The PDK used here is ASAP7 with modified .lib files: the timing, capacitance and power values were changed, while the .lef, .gds and wire RC files are unchanged. All results below are for the modified .lib, and differ from what the original PDK gives.

[src/rtl/emu_ctrl_csr_if.sv]
// Word-addressed ctrl bus between the AXI-Lite-to-ctrl bridge (master) and
// the emulator control/status register bank (slave).
interface emu_ctrl_csr_if;
  logic        ctrl_wen;
  logic [9:0]  ctrl_waddr;
  logic [31:0] ctrl_wdata;
  logic        ctrl_ren;
  logic [9:0]  ctrl_raddr;
  logic [31:0] ctrl_rdata;

  modport master (
    output ctrl_wen, ctrl_waddr, ctrl_wdata, ctrl_ren, ctrl_raddr,
    input  ctrl_rdata
  );

  modport slave (
    input  ctrl_wen, ctrl_waddr, ctrl_wdata, ctrl_ren, ctrl_raddr,
    output ctrl_rdata
  );
endinterface

[src/rtl/emu_ctrl_csr.sv]
// Emulator control/status register bank: run control, step mode, scratch, ID.
// Define EMU_CTRL_CYCLE_CNT_EN to build the 64-bit emulated-cycle counter and HI snapshot.
module emu_ctrl_csr #(
  parameter logic [31:0] ID_VALUE = 32'h454D5543
) (
  input  logic           clk,
  input  logic           rst,
  emu_ctrl_csr_if.slave  ctrl,
  input  logic           emu_stall,
  output logic           emu_run,
  output logic           emu_step_done
);

  localparam logic [9:0] ADDR_CTRL     = 10'd0;
  localparam logic [9:0] ADDR_STATUS   = 10'd1;
  localparam logic [9:0] ADDR_STEP     = 10'd2;
  localparam logic [9:0] ADDR_CYCLE_LO = 10'd3;
  localparam logic [9:0] ADDR_CYCLE_HI = 10'd4;
  localparam logic [9:0] ADDR_SCRATCH  = 10'd5;
  localparam logic [9:0] ADDR_ID       = 10'd6;

  logic        run_q, run_d;
  logic        step_en_q, step_en_d;
  logic [31:0] step_q, step_d;
  logic        step_done_q, step_done_d;
  logic [31:0] scratch_q, scratch_d;

  logic advance;
  logic step_last;
  logic wr_ctrl, wr_step, wr_scratch;
  logic rd_status;

  assign advance    = run_q & ~emu_stall;
  assign wr_ctrl    = ctrl.ctrl_wen & (ctrl.ctrl_waddr == ADDR_CTRL);
  assign wr_step    = ctrl.ctrl_wen & (ctrl.ctrl_waddr == ADDR_STEP);
  assign wr_scratch = ctrl.ctrl_wen & (ctrl.ctrl_waddr == ADDR_SCRATCH);
  assign rd_status  = ctrl.ctrl_ren & (ctrl.ctrl_raddr == ADDR_STATUS);

  // A zero count is treated like the last step so the counter can never wrap.
  assign step_last  = advance & step_en_q & (step_q <= 32'd1);

  always_comb begin
    run_d       = run_q;
    step_en_d   = step_en_q;
    step_d      = step_q;
    step_done_d = step_done_q;
    scratch_d   = scratch_q;

    if (advance && step_en_q) begin
      step_d = step_last ? 32'd0 : step_q - 32'd1;
    end

    if (rd_status) begin
      step_done_d = 1'b0;
    end

    // Software writes to CTRL or STEP pre-empt the automatic termination.
    if (step_last && !wr_ctrl && !wr_step) begin
      run_d       = 1'b0;
      step_done_d = 1'b1;
    end

    if (wr_ctrl) begin
      step_en_d = ctrl.ctrl_wdata[1];
      run_d     = ctrl.ctrl_wdata[0] & ~(ctrl.ctrl_wdata[1] & (step_q == 32'd0));
    end

    if (wr_step) begin
      step_d = ctrl.ctrl_wdata;
    end

    if (wr_scratch) begin
      scratch_d = ctrl.ctrl_wdata;
    end
  end

  always_ff @(posedge clk) begin
    if (rst) begin
      run_q       <= 1'b0;
      step_en_q   <= 1'b0;
      step_q      <= 32'd0;
      step_done_q <= 1'b0;
      scratch_q   <= 32'd0;
    end else begin
      run_q       <= run_d;
      step_en_q   <= step_en_d;
      step_q      <= step_d;
      step_done_q <= step_done_d;
      scratch_q   <= scratch_d;
    end
  end

`ifdef EMU_CTRL_CYCLE_CNT_EN
  logic [63:0] cycle_q, cycle_d;
  logic [31:0] snap_q, snap_d;
  logic        wr_cyc_lo, wr_cyc_hi, rd_cyc_lo;
  logic        lo_carry;

  assign wr_cyc_lo = ctrl.ctrl_wen & (ctrl.ctrl_waddr == ADDR_CYCLE_LO);
  assign wr_cyc_hi = ctrl.ctrl_wen & (ctrl.ctrl_waddr == ADDR_CYCLE_HI);
  assign rd_cyc_lo = ctrl.ctrl_ren & (ctrl.ctrl_raddr == ADDR_CYCLE_LO);
  assign lo_carry  = advance & (&cycle_q[31:0]);

  // The carry out of the low half still reaches the high half when LO is written.
  always_comb begin
    cycle_d = cycle_q;
    snap_d  = snap_q;
    cycle_d[31:0]  = wr_cyc_lo ? ctrl.ctrl_wdata
                               : cycle_q[31:0] + {31'd0, advance};
    cycle_d[63:32] = wr_cyc_hi ? ctrl.ctrl_wdata
                               : cycle_q[63:32] + {31'd0, lo_carry};
    if (rd_cyc_lo) begin
      snap_d = cycle_q[63:32];
    end
  end

  always_ff @(posedge clk) begin
    if (rst) begin
      cycle_q <= 64'd0;
      snap_q  <= 32'd0;
    end else begin
      cycle_q <= cycle_d;
      snap_q  <= snap_d;
    end
  end
`endif

  always_comb begin
    ctrl.ctrl_rdata = 32'd0;
    case (ctrl.ctrl_raddr)
      ADDR_CTRL:     ctrl.ctrl_rdata = {30'd0, step_en_q, run_q};
      ADDR_STATUS:   ctrl.ctrl_rdata = {30'd0, step_done_q, run_q};
      ADDR_STEP:     ctrl.ctrl_rdata = step_q;
`ifdef EMU_CTRL_CYCLE_CNT_EN
      ADDR_CYCLE_LO: ctrl.ctrl_rdata = cycle_q[31:0];
      ADDR_CYCLE_HI: ctrl.ctrl_rdata = snap_q;
`endif
      ADDR_SCRATCH:  ctrl.ctrl_rdata = scratch_q;
      ADDR_ID:       ctrl.ctrl_rdata = ID_VALUE;
      default:       ctrl.ctrl_rdata = 32'd0;
    endcase
  end

  assign emu_run       = run_q;
  assign emu_step_done = step_done_q;

endmodule

[src/flat_wrapper.sv]
// flat-port wrapper written by rule: the top's interface ports become plain ports
module emu_ctrl_csr_flat 
#(
  parameter logic [31:0] ID_VALUE = 32'h454D5543
)
  (clk, rst, emu_stall, emu_run, emu_step_done, ctrl_ctrl_wen, ctrl_ctrl_waddr, ctrl_ctrl_wdata, ctrl_ctrl_ren, ctrl_ctrl_raddr, ctrl_ctrl_rdata);
  emu_ctrl_csr_if ctrl_i ();
  input  logic clk;
  input  logic rst;
  input  logic emu_stall;
  output logic emu_run;
  output logic emu_step_done;
  input wire logic [$bits(ctrl_i.ctrl_wen)-1:0] ctrl_ctrl_wen;
  input wire logic [$bits(ctrl_i.ctrl_waddr)-1:0] ctrl_ctrl_waddr;
  input wire logic [$bits(ctrl_i.ctrl_wdata)-1:0] ctrl_ctrl_wdata;
  input wire logic [$bits(ctrl_i.ctrl_ren)-1:0] ctrl_ctrl_ren;
  input wire logic [$bits(ctrl_i.ctrl_raddr)-1:0] ctrl_ctrl_raddr;
  output wire logic [$bits(ctrl_i.ctrl_rdata)-1:0] ctrl_ctrl_rdata;
  assign ctrl_i.ctrl_wen = ctrl_ctrl_wen;
  assign ctrl_i.ctrl_waddr = ctrl_ctrl_waddr;
  assign ctrl_i.ctrl_wdata = ctrl_ctrl_wdata;
  assign ctrl_i.ctrl_ren = ctrl_ctrl_ren;
  assign ctrl_i.ctrl_raddr = ctrl_ctrl_raddr;
  assign ctrl_ctrl_rdata = ctrl_i.ctrl_rdata;
  emu_ctrl_csr #(.ID_VALUE(ID_VALUE)) u_core (.clk(clk), .rst(rst), .ctrl(ctrl_i), .emu_stall(emu_stall), .emu_run(emu_run), .emu_step_done(emu_step_done));
endmodule
[config.mk]
export PLATFORM = asap7
export DESIGN_NAME = emu_ctrl_csr_flat
export DESIGN_NICKNAME = d
export VERILOG_FILES = /design/src/rtl/emu_ctrl_csr_if.sv /design/src/rtl/emu_ctrl_csr.sv /design/src/flat_wrapper.sv
export SDC_FILE = /design/constraint.sdc
export NUM_CORES = 1
export LEC_CHECK = 0
export ABC_AREA = 0
export BUFFER_PORTS_ARGS = -buffer_cell BUFx3_ASAP7_75t_R
export CAP_MARGIN = 5
export CORE_MARGIN = 3
export CORE_UTILIZATION = 30
export CORNER = TC
export CTS_CLUSTER_SIZE = 40
export DETAILED_ROUTE_END_ITERATION = 12
export PLACE_DENSITY = 0.55
export SYNTH_ARGS = -nofsm -noshare
export SYNTH_HDL_FRONTEND = slang
export SYNTH_SLANG_ARGS = --single-unit
export TC_NLDM_LIB_FILES = /design/modified/asap7sc7p5t_AO_RVT_TT_nldm_211120.lib /design/modified/asap7sc7p5t_INVBUF_RVT_TT_nldm_220122.lib /design/modified/asap7sc7p5t_OA_RVT_TT_nldm_211120.lib /design/modified/asap7sc7p5t_SIMPLE_RVT_TT_nldm_211120.lib /design/modified/asap7sc7p5t_SEQ_RVT_TT_nldm_220123.lib
[constraint.sdc]
# times in ps, capacitances in fF
create_clock -name clk -period 690 [get_ports clk]
set_input_delay 138 -clock clk [delete_from_list [all_inputs] [get_ports clk]]
set_output_delay 138 -clock clk [all_outputs]
set_load 10 [all_outputs]
[asap7_excerpts/config.mk]
# Some lines of asap7/config.mk
# A value set with ?= is a default, which the design's own settings replace.
export DONT_USE_CELLS          = *x1p*_ASAP7* *xp*_ASAP7*
export DONT_USE_CELLS          += SDF* ICG*
export MIN_ROUTING_LAYER       ?= M2
export MIN_CLK_ROUTING_LAYER   ?= M4
export MAX_ROUTING_LAYER       ?= M7
[asap7_excerpts/tech.lef]
# Some lines of asap7/lef/asap7_tech_1x_201209.lef
LAYER M1
  TYPE ROUTING ;
  DIRECTION VERTICAL ;
  PITCH 0.036 ;
  WIDTH 0.018 ;
END M1
LAYER M2
  TYPE ROUTING ;
  DIRECTION HORIZONTAL ;
  WIDTH 0.018 ;
  PITCH 0.045 0.036 ;
END M2
LAYER M3
  TYPE ROUTING ;
  DIRECTION VERTICAL ;
  PITCH 0.036 ;
  WIDTH 0.018 ;
END M3
LAYER M4
  TYPE ROUTING ;
  DIRECTION HORIZONTAL ;
  PITCH 0.048 ;
  WIDTH 0.024 ;
END M4
LAYER M5
  TYPE ROUTING ;
  DIRECTION VERTICAL ;
  PITCH 0.048 ;
  WIDTH 0.024 ;
END M5
LAYER M6
  TYPE ROUTING ;
  DIRECTION HORIZONTAL ;
  PITCH 0.064 ;
  WIDTH 0.032 ;
END M6
LAYER M7
  TYPE ROUTING ;
  DIRECTION VERTICAL ;
  PITCH 0.064 ;
  WIDTH 0.032 ;
  TYPE ROUTING ;
  DIRECTION VERTICAL ;
END M7
# Some lines of asap7/lef/asap7sc7p5t_28_R_1x_220121a.lef
SITE asap7sc7p5t
  CLASS CORE ;
  SIZE 0.054 BY 0.270 ;
END asap7sc7p5t
[asap7_excerpts/setRC.tcl]
# Some lines of asap7/setRC.tcl
# kohm/um and fF/um, for estimates until the routed wires are extracted.
set_layer_rc -layer M2 -resistance 4.62311E-02 -capacitance 1.84542E-01
set_layer_rc -layer M3 -resistance 3.63251E-02 -capacitance 1.53955E-01
set_layer_rc -layer M4 -resistance 2.03083E-02 -capacitance 1.89434E-01
set_layer_rc -layer M5 -resistance 1.93005E-02 -capacitance 1.71593E-01
set_layer_rc -layer M6 -resistance 1.18619E-02 -capacitance 1.76146E-01
set_layer_rc -layer M7 -resistance 1.25311E-02 -capacitance 1.47030E-01
set_wire_rc -signal -resistance 3.23151E-02 -capacitance 1.73323E-01
set_wire_rc -clock -resistance 5.13971E-02 -capacitance 1.44549E-01
[asap7_excerpts/modified/cells.lib]
/* modified .lib: these are not the original PDK's values */
/* An excerpt, not the whole library; the values are the modified ones that the flow read. Cells:
   for some kinds of gate, the type with the most instances after synthesis of run 1. It also covers
   part of the worst setup path after synthesis of run 1. Delay tables are given for some arcs of
   that path, cut to the rows and columns near its slews and loads. Of an arc's conditions, only
   those that set its delay on the path are kept. The other tables are samples, cut to their first
   index points. All files have the units and conditions of the first. Other cells, attributes and
   tables are omitted. */
/* /design/modified/asap7sc7p5t_AO_RVT_TT_nldm_211120.lib (modified) */
library (asap7sc7p5t_AO_RVT_TT_nldm_211120) {
  delay_model : table_lookup;
  capacitive_load_unit (1,ff);
  leakage_power_unit : "1pW";
  time_unit : "1ps";
  voltage_unit : "1V";
  input_threshold_pct_fall : 50;
  input_threshold_pct_rise : 50;
  nom_voltage : 0.7;
  output_threshold_pct_fall : 50;
  output_threshold_pct_rise : 50;
  slew_lower_threshold_pct_fall : 10;
  slew_lower_threshold_pct_rise : 10;
  slew_upper_threshold_pct_fall : 90;
  slew_upper_threshold_pct_rise : 90;
  lu_table_template (delay_template_7x7_x1) {
    variable_1 : input_net_transition;
    variable_2 : total_output_net_capacitance;
  }
  cell (AO32x1_ASAP7_75t_R) {
    area : 0.11664;
    leakage_power () {
      value : 254.549;
    }
    pin (Y) {
      direction : output;
      function : "(A1 * A2 * A3) + (B1 * B2)";
      timing () {
        related_pin : "A1";
        timing_sense : positive_unate;
        timing_type : combinational;
        cell_rise (delay_template_7x7_x1) {
          index_1 ("5, 10, 20");
          index_2 ("0.72, 1.44, 2.88");
          values ( \
            "27.0418, 31.5268, 39.3848", \
            "28.6222, 33.1728, 41.0278", \
            "32.3715, 36.91, 44.7646" \
          );
        }
      }
    }
    pin (A1) {
      direction : input;
      capacitance : 0.366751;
    }
    pin (A2) {
      direction : input;
      capacitance : 0.304317;
    }
    pin (A3) {
      direction : input;
      capacitance : 0.339689;
    }
    pin (B1) {
      direction : input;
      capacitance : 0.323427;
    }
    pin (B2) {
      direction : input;
      capacitance : 0.292827;
    }
  }
}
/* /design/modified/asap7sc7p5t_INVBUF_RVT_TT_nldm_220122.lib (modified) */
library (asap7sc7p5t_INVBUF_RVT_TT_nldm_211120) {
  lu_table_template (delay_template_7x7_x1) {
    variable_1 : input_net_transition;
    variable_2 : total_output_net_capacitance;
  }
  cell (BUFx2_ASAP7_75t_R) {
    area : 0.0729;
    leakage_power () {
      value : 171.897;
    }
    pin (Y) {
      direction : output;
      function : "A";
      timing () {
        related_pin : "A";
        timing_sense : positive_unate;
        timing_type : combinational;
        cell_fall (delay_template_7x7_x1) {
          index_1 ("5, 10");
          index_2 ("2.88, 5.76, 11.52");
          values ( \
            "27.5427, 34.279, 46.6671", \
            "29.7276, 36.4648, 48.8535" \
          );
        }
      }
    }
    pin (A) {
      direction : input;
      capacitance : 0.55565;
    }
  }
  cell (BUFx3_ASAP7_75t_R) {
    area : 0.08748;
    pin (Y) {
      direction : output;
      function : "A";
      timing () {
        related_pin : "A";
        timing_sense : positive_unate;
        timing_type : combinational;
        cell_fall (delay_template_7x7_x1) {
          index_1 ("5, 10, 20, 40, 80");
          index_2 ("2.88, 5.76, 11.52");
          values ( \
            "24.1494, 28.9605, 37.4725", \
            "26.325, 31.1342, 39.6751", \
            "31.0226, 35.8052, 44.1294", \
            "39.1137, 44.0549, 52.6276", \
            "50.3137, 55.5432, 64.4091" \
          );
        }
      }
    }
    pin (A) {
      direction : input;
      capacitance : 0.654774;
    }
  }
  cell (INVx1_ASAP7_75t_R) {
    area : 0.04374;
    leakage_power () {
      value : 106.41;
    }
    pin (Y) {
      direction : output;
      function : "!A";
      timing () {
        related_pin : "A";
        timing_sense : negative_unate;
        timing_type : combinational;
        cell_rise (delay_template_7x7_x1) {
          index_1 ("5, 10, 20");
          index_2 ("0.72, 1.44, 2.88");
          values ( \
            "5.94015, 8.46348, 13.3949", \
            "7.48145, 9.98967, 14.8891", \
            "9.97015, 13.131, 18.2016" \
          );
        }
      }
    }
    pin (A) {
      direction : input;
      capacitance : 0.607529;
    }
  }
}
/* /design/modified/asap7sc7p5t_OA_RVT_TT_nldm_211120.lib (modified) */
library (asap7sc7p5t_OA_RVT_TT_nldm_211120) {
  lu_table_template (delay_template_7x7_x1) {
    variable_1 : input_net_transition;
    variable_2 : total_output_net_capacitance;
  }
  power_lut_template (power_template_7x7_x1) {
    variable_1 : input_transition_time;
    variable_2 : total_output_net_capacitance;
  }
  cell (OA21x2_ASAP7_75t_R) {
    area : 0.10206;
    leakage_power () {
      value : 215.165;
    }
    pin (Y) {
      direction : output;
      function : "(A1 * B) + (A2 * B)";
      internal_power () {
        related_pin : "B";
        when : "(!A1 * A2)";
        rise_power (power_template_7x7_x1) {
          index_1 ("5, 10");
          index_2 ("1.44, 2.88");
          values ( \
            "0.171632, 0.179926", \
            "0.167973, 0.176017" \
          );
        }
      }
    }
    pin (A1) {
      direction : input;
      capacitance : 0.565778;
    }
    pin (A2) {
      direction : input;
      capacitance : 0.596589;
    }
    pin (B) {
      direction : input;
      capacitance : 0.584107;
    }
  }
  cell (OAI22x1_ASAP7_75t_R) {
    area : 0.1458;
    pin (Y) {
      direction : output;
      function : "(!A1 * !A2) + (!B1 * !B2)";
      timing () {
        related_pin : "B1";
        timing_sense : negative_unate;
        timing_type : combinational;
        when : "(A1 * A2 * !B2)";
        cell_rise (delay_template_7x7_x1) {
          index_1 ("20, 40, 80");
          index_2 ("5.76, 11.52");
          values ( \
            "28.721, 46.5604", \
            "32.8662, 50.9188", \
            "40.8209, 59.5071" \
          );
        }
      }
    }
    pin (A1) {
      direction : input;
      capacitance : 1.09168;
    }
    pin (A2) {
      direction : input;
      capacitance : 1.23236;
    }
    pin (B1) {
      direction : input;
      capacitance : 0.998323;
    }
    pin (B2) {
      direction : input;
      capacitance : 1.14423;
    }
  }
}
/* /design/modified/asap7sc7p5t_SIMPLE_RVT_TT_nldm_211120.lib (modified) */
library (asap7sc7p5t_SIMPLE_RVT_TT_nldm_211120) {
  lu_table_template (delay_template_7x7_x1) {
    variable_1 : input_net_transition;
    variable_2 : total_output_net_capacitance;
  }
  power_lut_template (power_template_7x7_x1) {
    variable_1 : input_transition_time;
    variable_2 : total_output_net_capacitance;
  }
  cell (AND3x1_ASAP7_75t_R) {
    area : 0.08748;
    leakage_power () {
      value : 184.391;
    }
    pin (Y) {
      direction : output;
      function : "(A * B * C)";
      timing () {
        related_pin : "A";
        timing_sense : positive_unate;
        timing_type : combinational;
        cell_rise (delay_template_7x7_x1) {
          index_1 ("5, 10, 20");
          index_2 ("0.72, 1.44, 2.88");
          values ( \
            "21.4651, 25.1719, 31.5111", \
            "22.735, 26.4881, 32.7545", \
            "25.5438, 29.189, 35.5172" \
          );
        }
      }
    }
    pin (A) {
      direction : input;
      capacitance : 0.518984;
    }
    pin (B) {
      direction : input;
      capacitance : 0.486653;
    }
    pin (C) {
      direction : input;
      capacitance : 0.486015;
    }
  }
  cell (NAND2x1_ASAP7_75t_R) {
    area : 0.08748;
    leakage_power () {
      value : 111.307;
    }
    pin (Y) {
      direction : output;
      function : "(!A) + (!B)";
      timing () {
        related_pin : "A";
        timing_sense : negative_unate;
        timing_type : combinational;
        cell_rise (delay_template_7x7_x1) {
          index_1 ("5, 10, 20");
          index_2 ("0.72, 1.44, 2.88");
          values ( \
            "10.2733, 13.2079, 18.9316", \
            "11.9716, 15.0025, 20.707", \
            "15.5932, 18.567, 24.3422" \
          );
        }
      }
      internal_power () {
        related_pin : "B";
        rise_power (power_template_7x7_x1) {
          index_1 ("5, 10, 20");
          index_2 ("0.72, 1.44");
          values ( \
            "0.228796, 0.237897", \
            "0.219795, 0.226926", \
            "0.210891, 0.216316" \
          );
        }
      }
    }
    pin (A) {
      direction : input;
      capacitance : 0.742637;
    }
    pin (B) {
      direction : input;
      capacitance : 0.742748;
    }
  }
  cell (NOR2x1_ASAP7_75t_R) {
    area : 0.08748;
    leakage_power () {
      value : 124.735;
    }
    pin (Y) {
      direction : output;
      function : "(!A * !B)";
      timing () {
        related_pin : "A";
        timing_sense : negative_unate;
        timing_type : combinational;
        cell_rise (delay_template_7x7_x1) {
          index_1 ("5, 10, 20");
          index_2 ("0.72, 1.44, 2.88");
          values ( \
            "12.6298, 16.4477, 23.9691", \
            "14.6759, 18.524, 26.0845", \
            "17.9245, 22.2065, 29.8076" \
          );
        }
      }
    }
    pin (A) {
      direction : input;
      capacitance : 0.86117;
    }
    pin (B) {
      direction : input;
      capacitance : 0.874775;
    }
  }
  cell (OR2x2_ASAP7_75t_R) {
    area : 0.08748;
    pin (Y) {
      direction : output;
      function : "(A) + (B)";
      timing () {
        related_pin : "B";
        timing_sense : positive_unate;
        timing_type : combinational;
        cell_fall (delay_template_7x7_x1) {
          index_1 ("20, 40, 80");
          index_2 ("1.44, 2.88");
          values ( \
            "22.677, 25.5193", \
            "27.6109, 30.4958", \
            "34.5737, 37.5874" \
          );
        }
      }
    }
    pin (A) {
      direction : input;
      capacitance : 0.516851;
    }
    pin (B) {
      direction : input;
      capacitance : 0.531179;
    }
  }
  cell (OR3x1_ASAP7_75t_R) {
    area : 0.08748;
    leakage_power () {
      value : 142.253;
    }
    pin (Y) {
      direction : output;
      function : "(A) + (B) + (C)";
      timing () {
        related_pin : "C";
        timing_sense : positive_unate;
        timing_type : combinational;
        cell_fall (delay_template_7x7_x1) {
          index_1 ("10, 20, 40");
          index_2 ("0.72, 1.44, 2.88");
          values ( \
            "24.1314, 27.1168, 32.0554", \
            "25.8649, 28.8461, 33.7643", \
            "28.9258, 31.9364, 36.8887" \
          );
        }
      }
    }
    pin (A) {
      direction : input;
      capacitance : 0.603339;
    }
    pin (B) {
      direction : input;
      capacitance : 0.564123;
    }
    pin (C) {
      direction : input;
      capacitance : 0.564415;
    }
  }
  cell (XNOR2x2_ASAP7_75t_R) {
    area : 0.16038;
    leakage_power () {
      value : 442.324;
    }
    pin (Y) {
      direction : output;
      function : "(A * B) + (!A * !B)";
      timing () {
        related_pin : "A";
        timing_sense : positive_unate;
        timing_type : combinational;
        when : "B";
        cell_rise (delay_template_7x7_x1) {
          index_1 ("5, 10, 20");
          index_2 ("1.44, 2.88, 5.76");
          values ( \
            "25.6957, 30.0322, 37.4794", \
            "27.0505, 31.3865, 38.8352", \
            "29.6885, 34.0101, 41.431" \
          );
        }
      }
    }
    pin (A) {
      direction : input;
      capacitance : 0.710038;
    }
    pin (B) {
      direction : input;
      capacitance : 0.686454;
    }
  }
}
/* /design/modified/asap7sc7p5t_SEQ_RVT_TT_nldm_220123.lib (modified) */
library (asap7sc7p5t_SEQ_RVT_TT_nldm_220123) {
  lu_table_template (delay_template_7x7) {
    variable_1 : input_net_transition;
    variable_2 : total_output_net_capacitance;
  }
  power_lut_template (passive_power_template_7x1) {
    variable_1 : input_transition_time;
  }
  cell (DFFHQNx1_ASAP7_75t_R) {
    area : 0.2916;
    leakage_power () {
      value : 464.069;
    }
    pin (QN) {
      direction : output;
      function : "IQN";
      timing () {
        related_pin : "CLK";
        timing_sense : non_unate;
        timing_type : rising_edge;
        cell_rise (delay_template_7x7) {
          index_1 ("5, 10");
          index_2 ("0.72, 1.44, 2.88");
          values ( \
            "59.5447, 65.7333, 75.8125", \
            "61.7364, 67.9319, 78.0133" \
          );
        }
      }
    }
    pin (CLK) {
      direction : input;
      capacitance : 0.469989;
      internal_power () {
        when : "(!D * !QN)";
        fall_power (passive_power_template_7x1) {
          index_1 ("5, 10");
          values ( \
            "0.659913, 0.655966" \
          );
        }
      }
    }
    pin (D) {
      direction : input;
      capacitance : 0.553234;
    }
    ff (IQN,IQNN) {
      clocked_on : "CLK";
      next_state : "!D";
    }
  }
}
(results with the modified .lib)
After elaboration in Yosys (flattened, before gate mapping)
Index checks and enable logic that the tools add are counted.
{ "word_totals": {"latchBits": 0, "memories": 0, "register_bits": 67, "romBits": 0, "out_inout_bits": 34, "input_bits": 57, "mem_bits_rw": 0, "elab_cells": 43} }
{ "op_classes": {"n_mux": 8, "n_shift": 0, "bitwise": 11, "n_div": 0, "n_lt_le_gt_ge": 1, "n_eq_ne": 6, "mul": 0, "add_sub_neg": 1, "reduce_logical": 11} }
{ "ops": {"columns": ["op", "count"], "rows": [
  ["$pmux 32 s5", 1],
  ["$mux 32", 3],
  ["$le 32x1->1 const B", 1],
  ["$logic_not 32->1", 1],
  ["$sub 32x1->32 const B", 1],
  ["$eq 10x3->1 const B", 3],
  ["$eq 10x2->1 const B", 2],
  ["$logic_not 10->1", 2],
  ["$eq 10x1->1 const B", 1],
  ["$and 1x1->1", 9],
  ["$reduce_bool 2->1", 3],
  ["$mux 1", 4],
  ["$logic_and 1x1->1", 3],
  ["$logic_not 1->1", 2],
  ["$not 1->1", 2]
]} }

Depth between registers and ports, before layout
Gate-level depths: netlist of run 1.
{ "depth": {"depth_word": 8, "ltp_mapped": 9, "ltp_nobuf": 6} }

Worst setup path before layout of run 1
Ideal clock, no wire load.
{ "synth_timing": {"path_kind": "input-to-output", "start": "input port ctrl_ctrl_raddr[3]", "end": "output port ctrl_ctrl_rdata[13]", "path_slack_ps": 141.8, "path_buffers": 3, "stages": 8, "t_arrival_ps": 410.2, "required_ps": 552.0, "cell_sequence": "OR4x1 OR4x1 OR3x1 BUFx2 OR2x2 BUFx3 BUFx3 OAI22x1"} }
{ "synth_between": {"elab_chain_cells": 2, "word_cells_on_any_way": 6, "classes_between": "eq/ne: 4; mux: 1; reduce/logical: 1"} }
{ "synth_lines": {"columns": ["item", "line", "text"], "rows": [
  ["from (decl)", "flat_wrapper.sv:17", "input wire logic [$bits(ctrl_i.ctrl_raddr)-1:0] ctrl_ctrl_raddr;"],
  ["$eq 10x3->1 (tied with other cells)", "emu_ctrl_csr.sv:130", "case (ctrl.ctrl_raddr)"],
  ["$pmux 32 s5 (*)", "emu_ctrl_csr.sv:130", null],
  ["to (decl)", "flat_wrapper.sv:18", "output wire logic [$bits(ctrl_i.ctrl_rdata)-1:0] ctrl_ctrl_rdata;"]
]} }
Mark *: on every way between the ends. The rest lies on a longest branch, timed or not.

Final worst setup path of run 1
{ "layout_timing": {"start": "input port ctrl_ctrl_raddr[3]", "end": "output port ctrl_ctrl_rdata[1]"} }
Same word-level chain as after synthesis.

The excerpt's cells in the synthesized netlist of run 1
{ "synth_cell_usage": {"columns": ["lib_cell", "count", "total_area_um2"], "rows": [
  ["DFFHQNx1", 67, 19.537],
  ["NAND2x1", 44, 3.849],
  ["OA21x2", 43, 4.389],
  ["INVx1", 31, 1.356],
  ["BUFx2", 29, 2.114],
  ["NOR2x1", 26, 2.274],
  ["OAI22x1", 21, 3.062],
  ["AND3x1", 18, 1.575],
  ["OR3x1", 14, 1.225],
  ["XNOR2x2", 12, 1.925],
  ["BUFx3", 12, 1.050],
  ["AO32x1", 10, 1.166],
  ["OR2x2", 4, 0.350],
  ["types not in the excerpt (24)", 141, 17.117],
  ["all cells", 472, 60.988]
]} }

Slew, load and delay along the worst setup path after synthesis of run 1
Ideal clock, no wire load.
{ "synth_launch": {"path_kind": "input-to-output", "input_arrival_ps": 138.0} }
{ "synth_path_arcs": {"columns": ["lib_cell", "arc", "edges", "input_transition_ps", "fanout", "output_load_fF", "cell_delay_ps", "t_out_ps"], "rows": [
  ["OR4x1", "D -> Y", "fall -> fall", 0.0, 1, 0.58, 28.9, 166.9],
  ["OR4x1", "D -> Y", "fall -> fall", 10.8, 3, 1.69, 35.7, 202.7],
  ["OR3x1", "C -> Y", "fall -> fall", 17.3, 1, 0.56, 24.7, 227.4],
  ["BUFx2", "A -> Y", "fall -> fall", 9.1, 9, 5.04, 34.4, 261.8],
  ["OR2x2", "B -> Y", "fall -> fall", 27.3, 1, 0.65, 22.9, 284.7],
  ["BUFx3", "A -> Y", "fall -> fall", 7.4, 9, 8.64, 34.3, 318.9],
  ["BUFx3", "A -> Y", "fall -> fall", 30.4, 10, 9.98, 46.3, 365.2],
  ["OAI22x1", "B1 -> Y", "fall -> rise", 34.5, 1, 10.00, 45.0, 410.2]
]} }
{ "synth_path_end": {"t_arrival_ps": 410.2, "required_ps": 552.0, "path_slack_ps": 141.8} }

(results with the modified .lib)
==> metrics.md, run 1 <==
| Metric | Value |
|---|---|
| Status | `finished clean` |
| Final worst-path cycle share | `85.32%` |
| Leak | `around 120 nW` |
| CTS resizes | `0` |
| DRC Markers | `0` |
| Die Area | `410.4 um^2` |
| Hold Vio Cnt, Final | `0` |
| Die Width | `just over 20 um` |
| IO buf count | `90` |
| DRC marker count from the first detailed-route iteration | `approximately 150` |
| Reg2reg start | `u_core.step_en_q` |
| Post-route ant nets | `0` |
| CTS Buffer Depth | `2` |
| Final worst slack | `about 100 ps` |
| Synth top area share | `between 30% and 40%` |
| CP Launch Type | `input port` |
| Fin util | `a little over a third` |
| Crit path from | `ctrl_ctrl_raddr[3]` |
| Crit-path cells | `BUFx3, OR4x1, OR4x1, OR3x1, OR2x2, OA211x2, INVx1, BUFx3` |
| Storage cell area | `roughly 20 um^2` |
| Commonest non-fill, non-tap cell in the layout | `BUFx3` |
| Syn nets | `529` |
| Total number of vias | `4842` |
| Worst VDD drop | `between 0.8 and 0.9 mV` |
| Pin count of the biggest net entering global routing | `36` |
| All-layer global routing usage | `5.075%` |
| Period minus WS final | `between 500 and 600 ps` |
| First-pass GRT wire length | `around 2600 um` |
| Multi-input gate area | `roughly 37 um^2` |
| Mapped Area | `between 60 and 70 um^2` |
| Non-Filler Instances | `640` |
| Area of the core | `about 200 um^2` |
| Dpl ws | `~98 ps` |
| Fmax achieved | `around 1700 MHz` |
| DPL Wire Length | `about 1300 um` |
| Worst-Margin Slew | `~210 ps` |
| Grt ovf | `0` |
| PD cells | `approximately 3200 nW/um^2` |
| Clock Latency Late Sink | `85 ps` |
| Die Y | `20.26 um` |
| Async SR Flop Fraction | `0%` |
| Critical Path AT | `~450 ps` |
| Mean post-synth cell area | `0.1292 um^2` |
| Vias in the first global route | `4514` |
| Final TNS setup | `0 ps` |
| Clock sink total | `67` |
| Min Hold Slack | `70.38 ps` |
| Yosys warns | `1` |
| Routed length on M2 | `slightly below 700 um` |
| # diodes | `0` |
| CP Data Required Time | `between 500 and 600 ps` |
| Cell Rows | `between 50 and 60` |
| Clk root buf | `BUFx4` |
| Inserted Clock Buffers | `9` |
| GP Congestion | `0.5186` |
| CTS tree | `done` |
| Seq/Total Area, Yosys | `32.03%` |
| Final setup fails | `0` |
| Wire length on M4 | `182 um` |
| Synth top area cells | `DFFHQNx1 32%, OA211x2 7.8%, OA21x2 7.2%` |
| CP Capture Type | `output pin` |
| Postcts setup bufs | `0` |
| Share of cells above drive strength 1 | `between 40% and 50%` |
| Total Power | `between 200 and 250 uW` |
| Max Cap Viol | `0` |
| Fillers | `just under 1000` |
| Rel. slew slack | `about a third` |
| Mapped Cells | `472` |
| Worst min-delay path startpoint | `ctrl_ctrl_wdata[31]` |
| Placed Instances | `about 620` |
| Routed Wire Length | `between 1500 and 2000 um` |
| Area Overhead vs Synth | `15.44%` |
| Synthesis-stage register bit count | `67` |
| Post-route cell area | `about 70 um^2` |
| Cell variety after synth | `37` |
| Max H-tree Level | `3` |
| Clock edge transition at the registers on the reported setup and hold paths | `roughly 28 ps` |
| Placed instance area | `around 69 um^2` |
| Avg Vias per Cell | `around 7.6` |
| Worst path max stage delay | `75 ps` |
| Final net count | `590` |
| Worst Hold Class | `in2reg` |
| Kind of cell adding the most delay to the critical path | `simple AND/OR/NAND/NOR gates` |
| Max FO, Critical Path | `20` |
| Initial Util | `between 30% and 40%` |
| Drt first pass iters | `4` |
| WP buf/inv | `3` |
| DR WL M3 | `between 700 and 800 um` |
| Critical path class | `in2out` |
| Clk_skew | `5.590 ps` |
| Commonest cells after routing, fill and taps aside | `93 x BUFx3, 67 x DFFHQNx1, 44 x NAND2x1` |
| Max Slew Vio Count | `0` |
| Synth Flop Type | `DFFHQNx1` |
| R2r setup slk | `a little over 300 ps` |
| Worst-path cell with the longest stage delay | `OR2x2` |
| I/O Pins | `91` |
| WL/cell | `2.759 um` |
| RSZ-0062 raised after global routing | `no` |
| CTS Hold Bufs | `0` |
| Leading area contributor after synthesis | `DFFHQNx1` |
-- cells in the mapped netlist (all sizes together) (3+ instances only) --
| master | n |
|---|---|
| AND4 | 26 |
| BUF | 44 |
| AO22 | 7 |
| XNOR2 | 14 |
| AO21 | 10 |
| OR3 | 14 |
| NAND2 | 44 |
| XOR2 | 6 |
| AND2 | 10 |
| OR2 | 4 |
| OAI22 | 21 |
| AOI22 | 4 |
| AO221 | 3 |
| AND3 | 19 |
| DFFHQN | 67 |
| OA21 | 43 |
| AOI21 | 5 |
| AND5 | 9 |
| OA211 | 41 |
| NOR3 | 3 |
| AO32 | 10 |
| NOR2 | 27 |
| OR4 | 5 |
| INV | 31 |
-- power breakdown --
group / switching, mW / leakage, nW / total [mW] / internal, mW
combinational: 0.00709 / 89.3 / 0.0158 / 0.00860
sequential: 0.0000885 / 29.6 / 0.131 / 0.131
clock: 0.0410 / 2.67 / 0.0814 / 0.0404
-- worst paths after layout --
path | to | cells past startpoint
min reg2reg | u_core.scratch_q[26] | 2
max reg2reg | u_core.step_q[29] | 6
min | u_core.step_q[31] | 3
max | ctrl_ctrl_rdata[1] | 8
-- flip-flops by register name, summed over array words and instances, names as in the netlist --
name / cells
u_core.scratch_q: 32
u_core.step_q: 32
u_core.emu_run: 1
u_core.emu_step_done: 1
u_core.step_en_q: 1
-- per-layer routing --
| metal | GRT usage, % | vias to the layer above | part of all wire (%) |
|---|---|---|---|
| M1 | - | 1844 | - |
| M2 | 10.67 | 2667 | 39 |
| M3 | 8.907 | 262 | 43 |
| M4 | 2.977 | 69 | 10 |
| M5 | 2.475 | 0 | 7.0 |
| M6 | 0 | 0 | 0 |
| M7 | 0 | - | 0 |
-- kinds of logic (layout without fill, tap and decap cells) --
| family | Yosys count | after routing | share of synthesized area, % |
|---|---|---|---|
| AND/OR/NAND/NOR | 163 | 163 | 26.32 |
| AO/OA/AOI/OAI | 147 | 147 | 28.26 |
| buffers and inverters | 75 | 141 | 8.080 |
| flip-flops | 67 | 67 | 32.03 |
| XOR/XNOR | 20 | 20 | 5.307 |
-- worst reg2reg max path: stages (launching register included) --
cell	delay [ps]
DFFHQNx1	89
NOR3x1	79
AND4x2	50
AND5x2	44
NOR3x2	39
AO32x1	52
AO21x1	26
-- area by class of cell --
cell class,instances,share of cell area [%]
inverters,31,1.926
flip-flops and latches,67,27.75
well taps,102,4.224
clock buffers,15,2.361
repair buffers,94,11.76
multi-input cells,330,51.87
clock inverters,1,0.1035
No activity file was read; power rests on OpenSTA's default activity.
==> run 2, diff against run 1 <==
- ABC_AREA: 0 -> 1
(results with the modified .lib)
==> metrics.md, run 2 <==
| Metric | Value |
|---|---|
| Final setup fails | `0 (unchanged)` |
| Pin count of the biggest net entering global routing | `35 (-2.8%)` |
| Postcts setup bufs | `0 (unchanged)` |
| Worst VDD drop | `0.8052 mV (+0.47%)` |
| Clock Latency Late Sink | `86 ps (about the same)` |
| Async SR Flop Fraction | `0% (unchanged)` |
| Status | `finished clean` |
| Final TNS setup | `0 ps (unchanged)` |
| R2R depth | `11 (+5)` |
| # diodes | `0 (unchanged)` |
| Die Area | `448.2 um^2 (+9.2%)` |
| DPL Wire Length | `1402 um (+6.5%)` |
| Die Y | `21.17 um (+4.5%)` |
| Critical path class | `in2out` |
| DRC Markers | `0 (unchanged)` |
| Clock sink total | `67 (unchanged)` |
| Hold Vio Cnt, Final | `0 (unchanged)` |
| Vias in the first global route | `4995 (+11%)` |
| Count leader, synth | `NAND2x1` |
| Total number of vias | `5140 (+6.2%)` |
| R2r setup slk | `318 ps (+9 ps)` |
| CP Data Required Time | `552 ps (about the same)` |
| Yosys warns | `1 (unchanged)` |
| Worst R2R End | `u_core.step_q[28]` |
| WL/cell | `2.374 um (-14%)` |
| Cell Rows | `55 (+7.8%)` |
| Syn nets | `644 (+22%)` |
| Final net count | `715 (+21%)` |
| Commonest non-fill, non-tap cell in the layout | `NAND2x1` |
| Final worst-path cycle share | `77.88% (-7.4 points)` |
| Worst min-delay path startpoint | `ctrl_ctrl_wdata[15]` |
| Leak | `129.4 nW (+6.5%)` |
| Post-route cell area | `79.39 um^2 (+13%)` |
| IO buf count | `90 (unchanged)` |
| Worst Hold Class | `in2reg` |
| Synth Flop Type | `DFFHQNx1` |
| Synth top area cells | `DFFHQNx1 28%, NAND2x1 14%, OAI21x1 7.1%` |
| CTS Buffer Depth | `2 (unchanged)` |
| Drt first pass iters | `4 (unchanged)` |
| Synthesis-stage register bit count | `67 (unchanged)` |
| Routed Wire Length | `1833 um (+3.8%)` |
| Largest regs | `u_core.scratch_q (32), u_core.step_q (32)` |
| Initial Util | `30.75% (-0.43 points)` |
| Mean post-synth cell area | `0.1176 um^2 (-9.0%)` |
| All-layer global routing usage | `4.871% (-0.20 points)` |
| CP Launch Type | `input port` |
| PD cells | `2878 nW/um^2 (-11%)` |
| Fillers | `1099 (+12%)` |
| Die Width | `21.17 um (+4.5%)` |
| Post-route ant nets | `0 (unchanged)` |
| Storage cell area | `19.54 um^2 (unchanged)` |
| Max FO, Critical Path | `18 (-10%)` |
| Commonest cells after routing, fill and taps aside | `110 x NAND2x1, 99 x INVx1, 91 x BUFx3` |
| Clk root buf | `BUFx4` |
| Max H-tree Level | `3 (unchanged)` |
| CTS tree | `done` |
| Endpoint, Worst Hold | `u_core.scratch_q[15]` |
| CP Capture Type | `output pin` |
| Avg Vias per Cell | `6.658 (-12%)` |
| Placed instance area | `77.70 um^2 (+13%)` |
| Synth top cells by count | `110 x NAND2x1, 99 x INVx1, 67 x DFFHQNx1` |
| I/O Pins | `91 (unchanged)` |
| DRC marker count from the first detailed-route iteration | `79 (-46%)` |
| Fmax achieved | `1861 MHz (+9.6%)` |
| Synth top area share | `28.29% (-3.7 points)` |
| Grt ovf | `0 (unchanged)` |
| First-pass GRT wire length | `2747 um (+6.4%)` |
| Mapped Cells | `587 (+24%)` |
| RSZ-0062 raised after global routing | `no` |
| Area Overhead vs Synth | `14.97%` |
| Multi-input gate area | `42.14 um^2 (+15%)` |
| Clk_skew | `5.605 ps (+0.01503 ps)` |
| Seq/Total Area, Yosys | `28.29% (-3.7 points)` |
| Period minus WS final | `537.4 ps (-51.33 ps)` |
| Mapped Area | `69.05 um^2 (+13%)` |
| Inserted Clock Buffers | `9 (unchanged)` |
| Leading area contributor after synthesis | `DFFHQNx1` |
| Max Slew Vio Count | `0 (unchanged)` |
| Rel. slew slack | `28.65% (-6.6 points)` |
| Share of cells above drive strength 1 | `30.97% (-14 points)` |
| Critical Path AT | `399 ps (-51 ps)` |
| Clock edge transition at the registers on the reported setup and hold paths | `29 ps (about the same)` |
| Worst-Margin Slew | `228.3 ps (+20.99 ps)` |
| Cell variety after synth | `34 (-8.1%)` |
| Hold depth | `2 (-1)` |
| Reg2reg start | `u_core.step_q[25]` |
| Area of the core | `224.5 um^2 (+15%)` |
| CTS resizes | `0 (unchanged)` |
| CTS Hold Bufs | `0 (unchanged)` |
| GP Congestion | `0.5309 (+2.4%)` |
| Max Cap Viol | `0 (unchanged)` |
run 2: final cells by class:
type                            count  area share (%)
Multi-Input combinational cell    384           53.08
Sequential cell                    67           24.61
Timing Repair Buffer               93           10.39
Inverter                          103           5.748
Tap cell                          110           4.040
Clock buffer                       14           2.039
Clock inverter                      1         0.09183
run 2: worst max-delay path by stage:
| stage | startpoint | endpoint | slack [ps] |
|---|---|---|---|
| 5_1_grt | ctrl_ctrl_raddr[5] | ctrl_ctrl_rdata[17] | 138 |
| 3_3_place_gp | ctrl_ctrl_raddr[3] | ctrl_ctrl_rdata[13] | 151 |
| 3_5_place_dp | ctrl_ctrl_raddr[5] | ctrl_ctrl_rdata[17] | 147 |
| 4_1_cts | ctrl_ctrl_raddr[3] | ctrl_ctrl_rdata[13] | 147 |
| 2_1_floorplan | ctrl_ctrl_raddr[3] | ctrl_ctrl_rdata[13] | 176 |
| 6_report | ctrl_ctrl_raddr[5] | ctrl_ctrl_rdata[15] | 153 |
run 2: per-stage QoR:
| step | total power [mW] | hold slack (ps) | setup slack (ps) | utilization [%] | cells |
|---|---|---|---|---|---|
| floorplan | 0.1437 | 79.20 | 176.2 | - | 587 |
| global placement | 0.1523 | 85.46 | 151.2 | 34.60 | 757 |
| detailed placement | 0.1525 | 84.21 | 146.9 | 34.60 | 757 |
| CTS | 0.2302 | 69.82 | 147.2 | 35.36 | 772 |
| global route | 0.2343 | 65.07 | 138.0 | 35.36 | 772 |
| finish | 0.2285 | 72.48 | 152.6 | 35.36 | 772 |
run 2: critical path: stages:
cell     delay, ps
BUFx3           18
OR3x1           25
NOR3x1          31
NAND2x1         47
OR2x2           66
OAI22x1         18
BUFx3           45
run 2: where the power goes:
part / leakage, nW / switching (mW) / internal, mW
clock network: 2.67 / 0.0416 / 0.0403
registers: 29.6 / 0.0000984 / 0.131
logic: 97.2 / 0.00723 / 0.00786
total: 129 / 0.0490 / 0.179
run 2: logic make-up after synthesis:
logic type	after synthesis	synth area share (%)
simple gates	203	29.43
xor+xnor	12	2.787
flops	67	28.29
compound gates	169	28.80
buf+inv	136	10.68
run 2: per-layer routing:
layer,GRT usage [%],routed length [um]
M7,0,0
M5,2.647,146
M4,2.597,158
M2,9.986,722
M6,0,0
M3,8.778,805
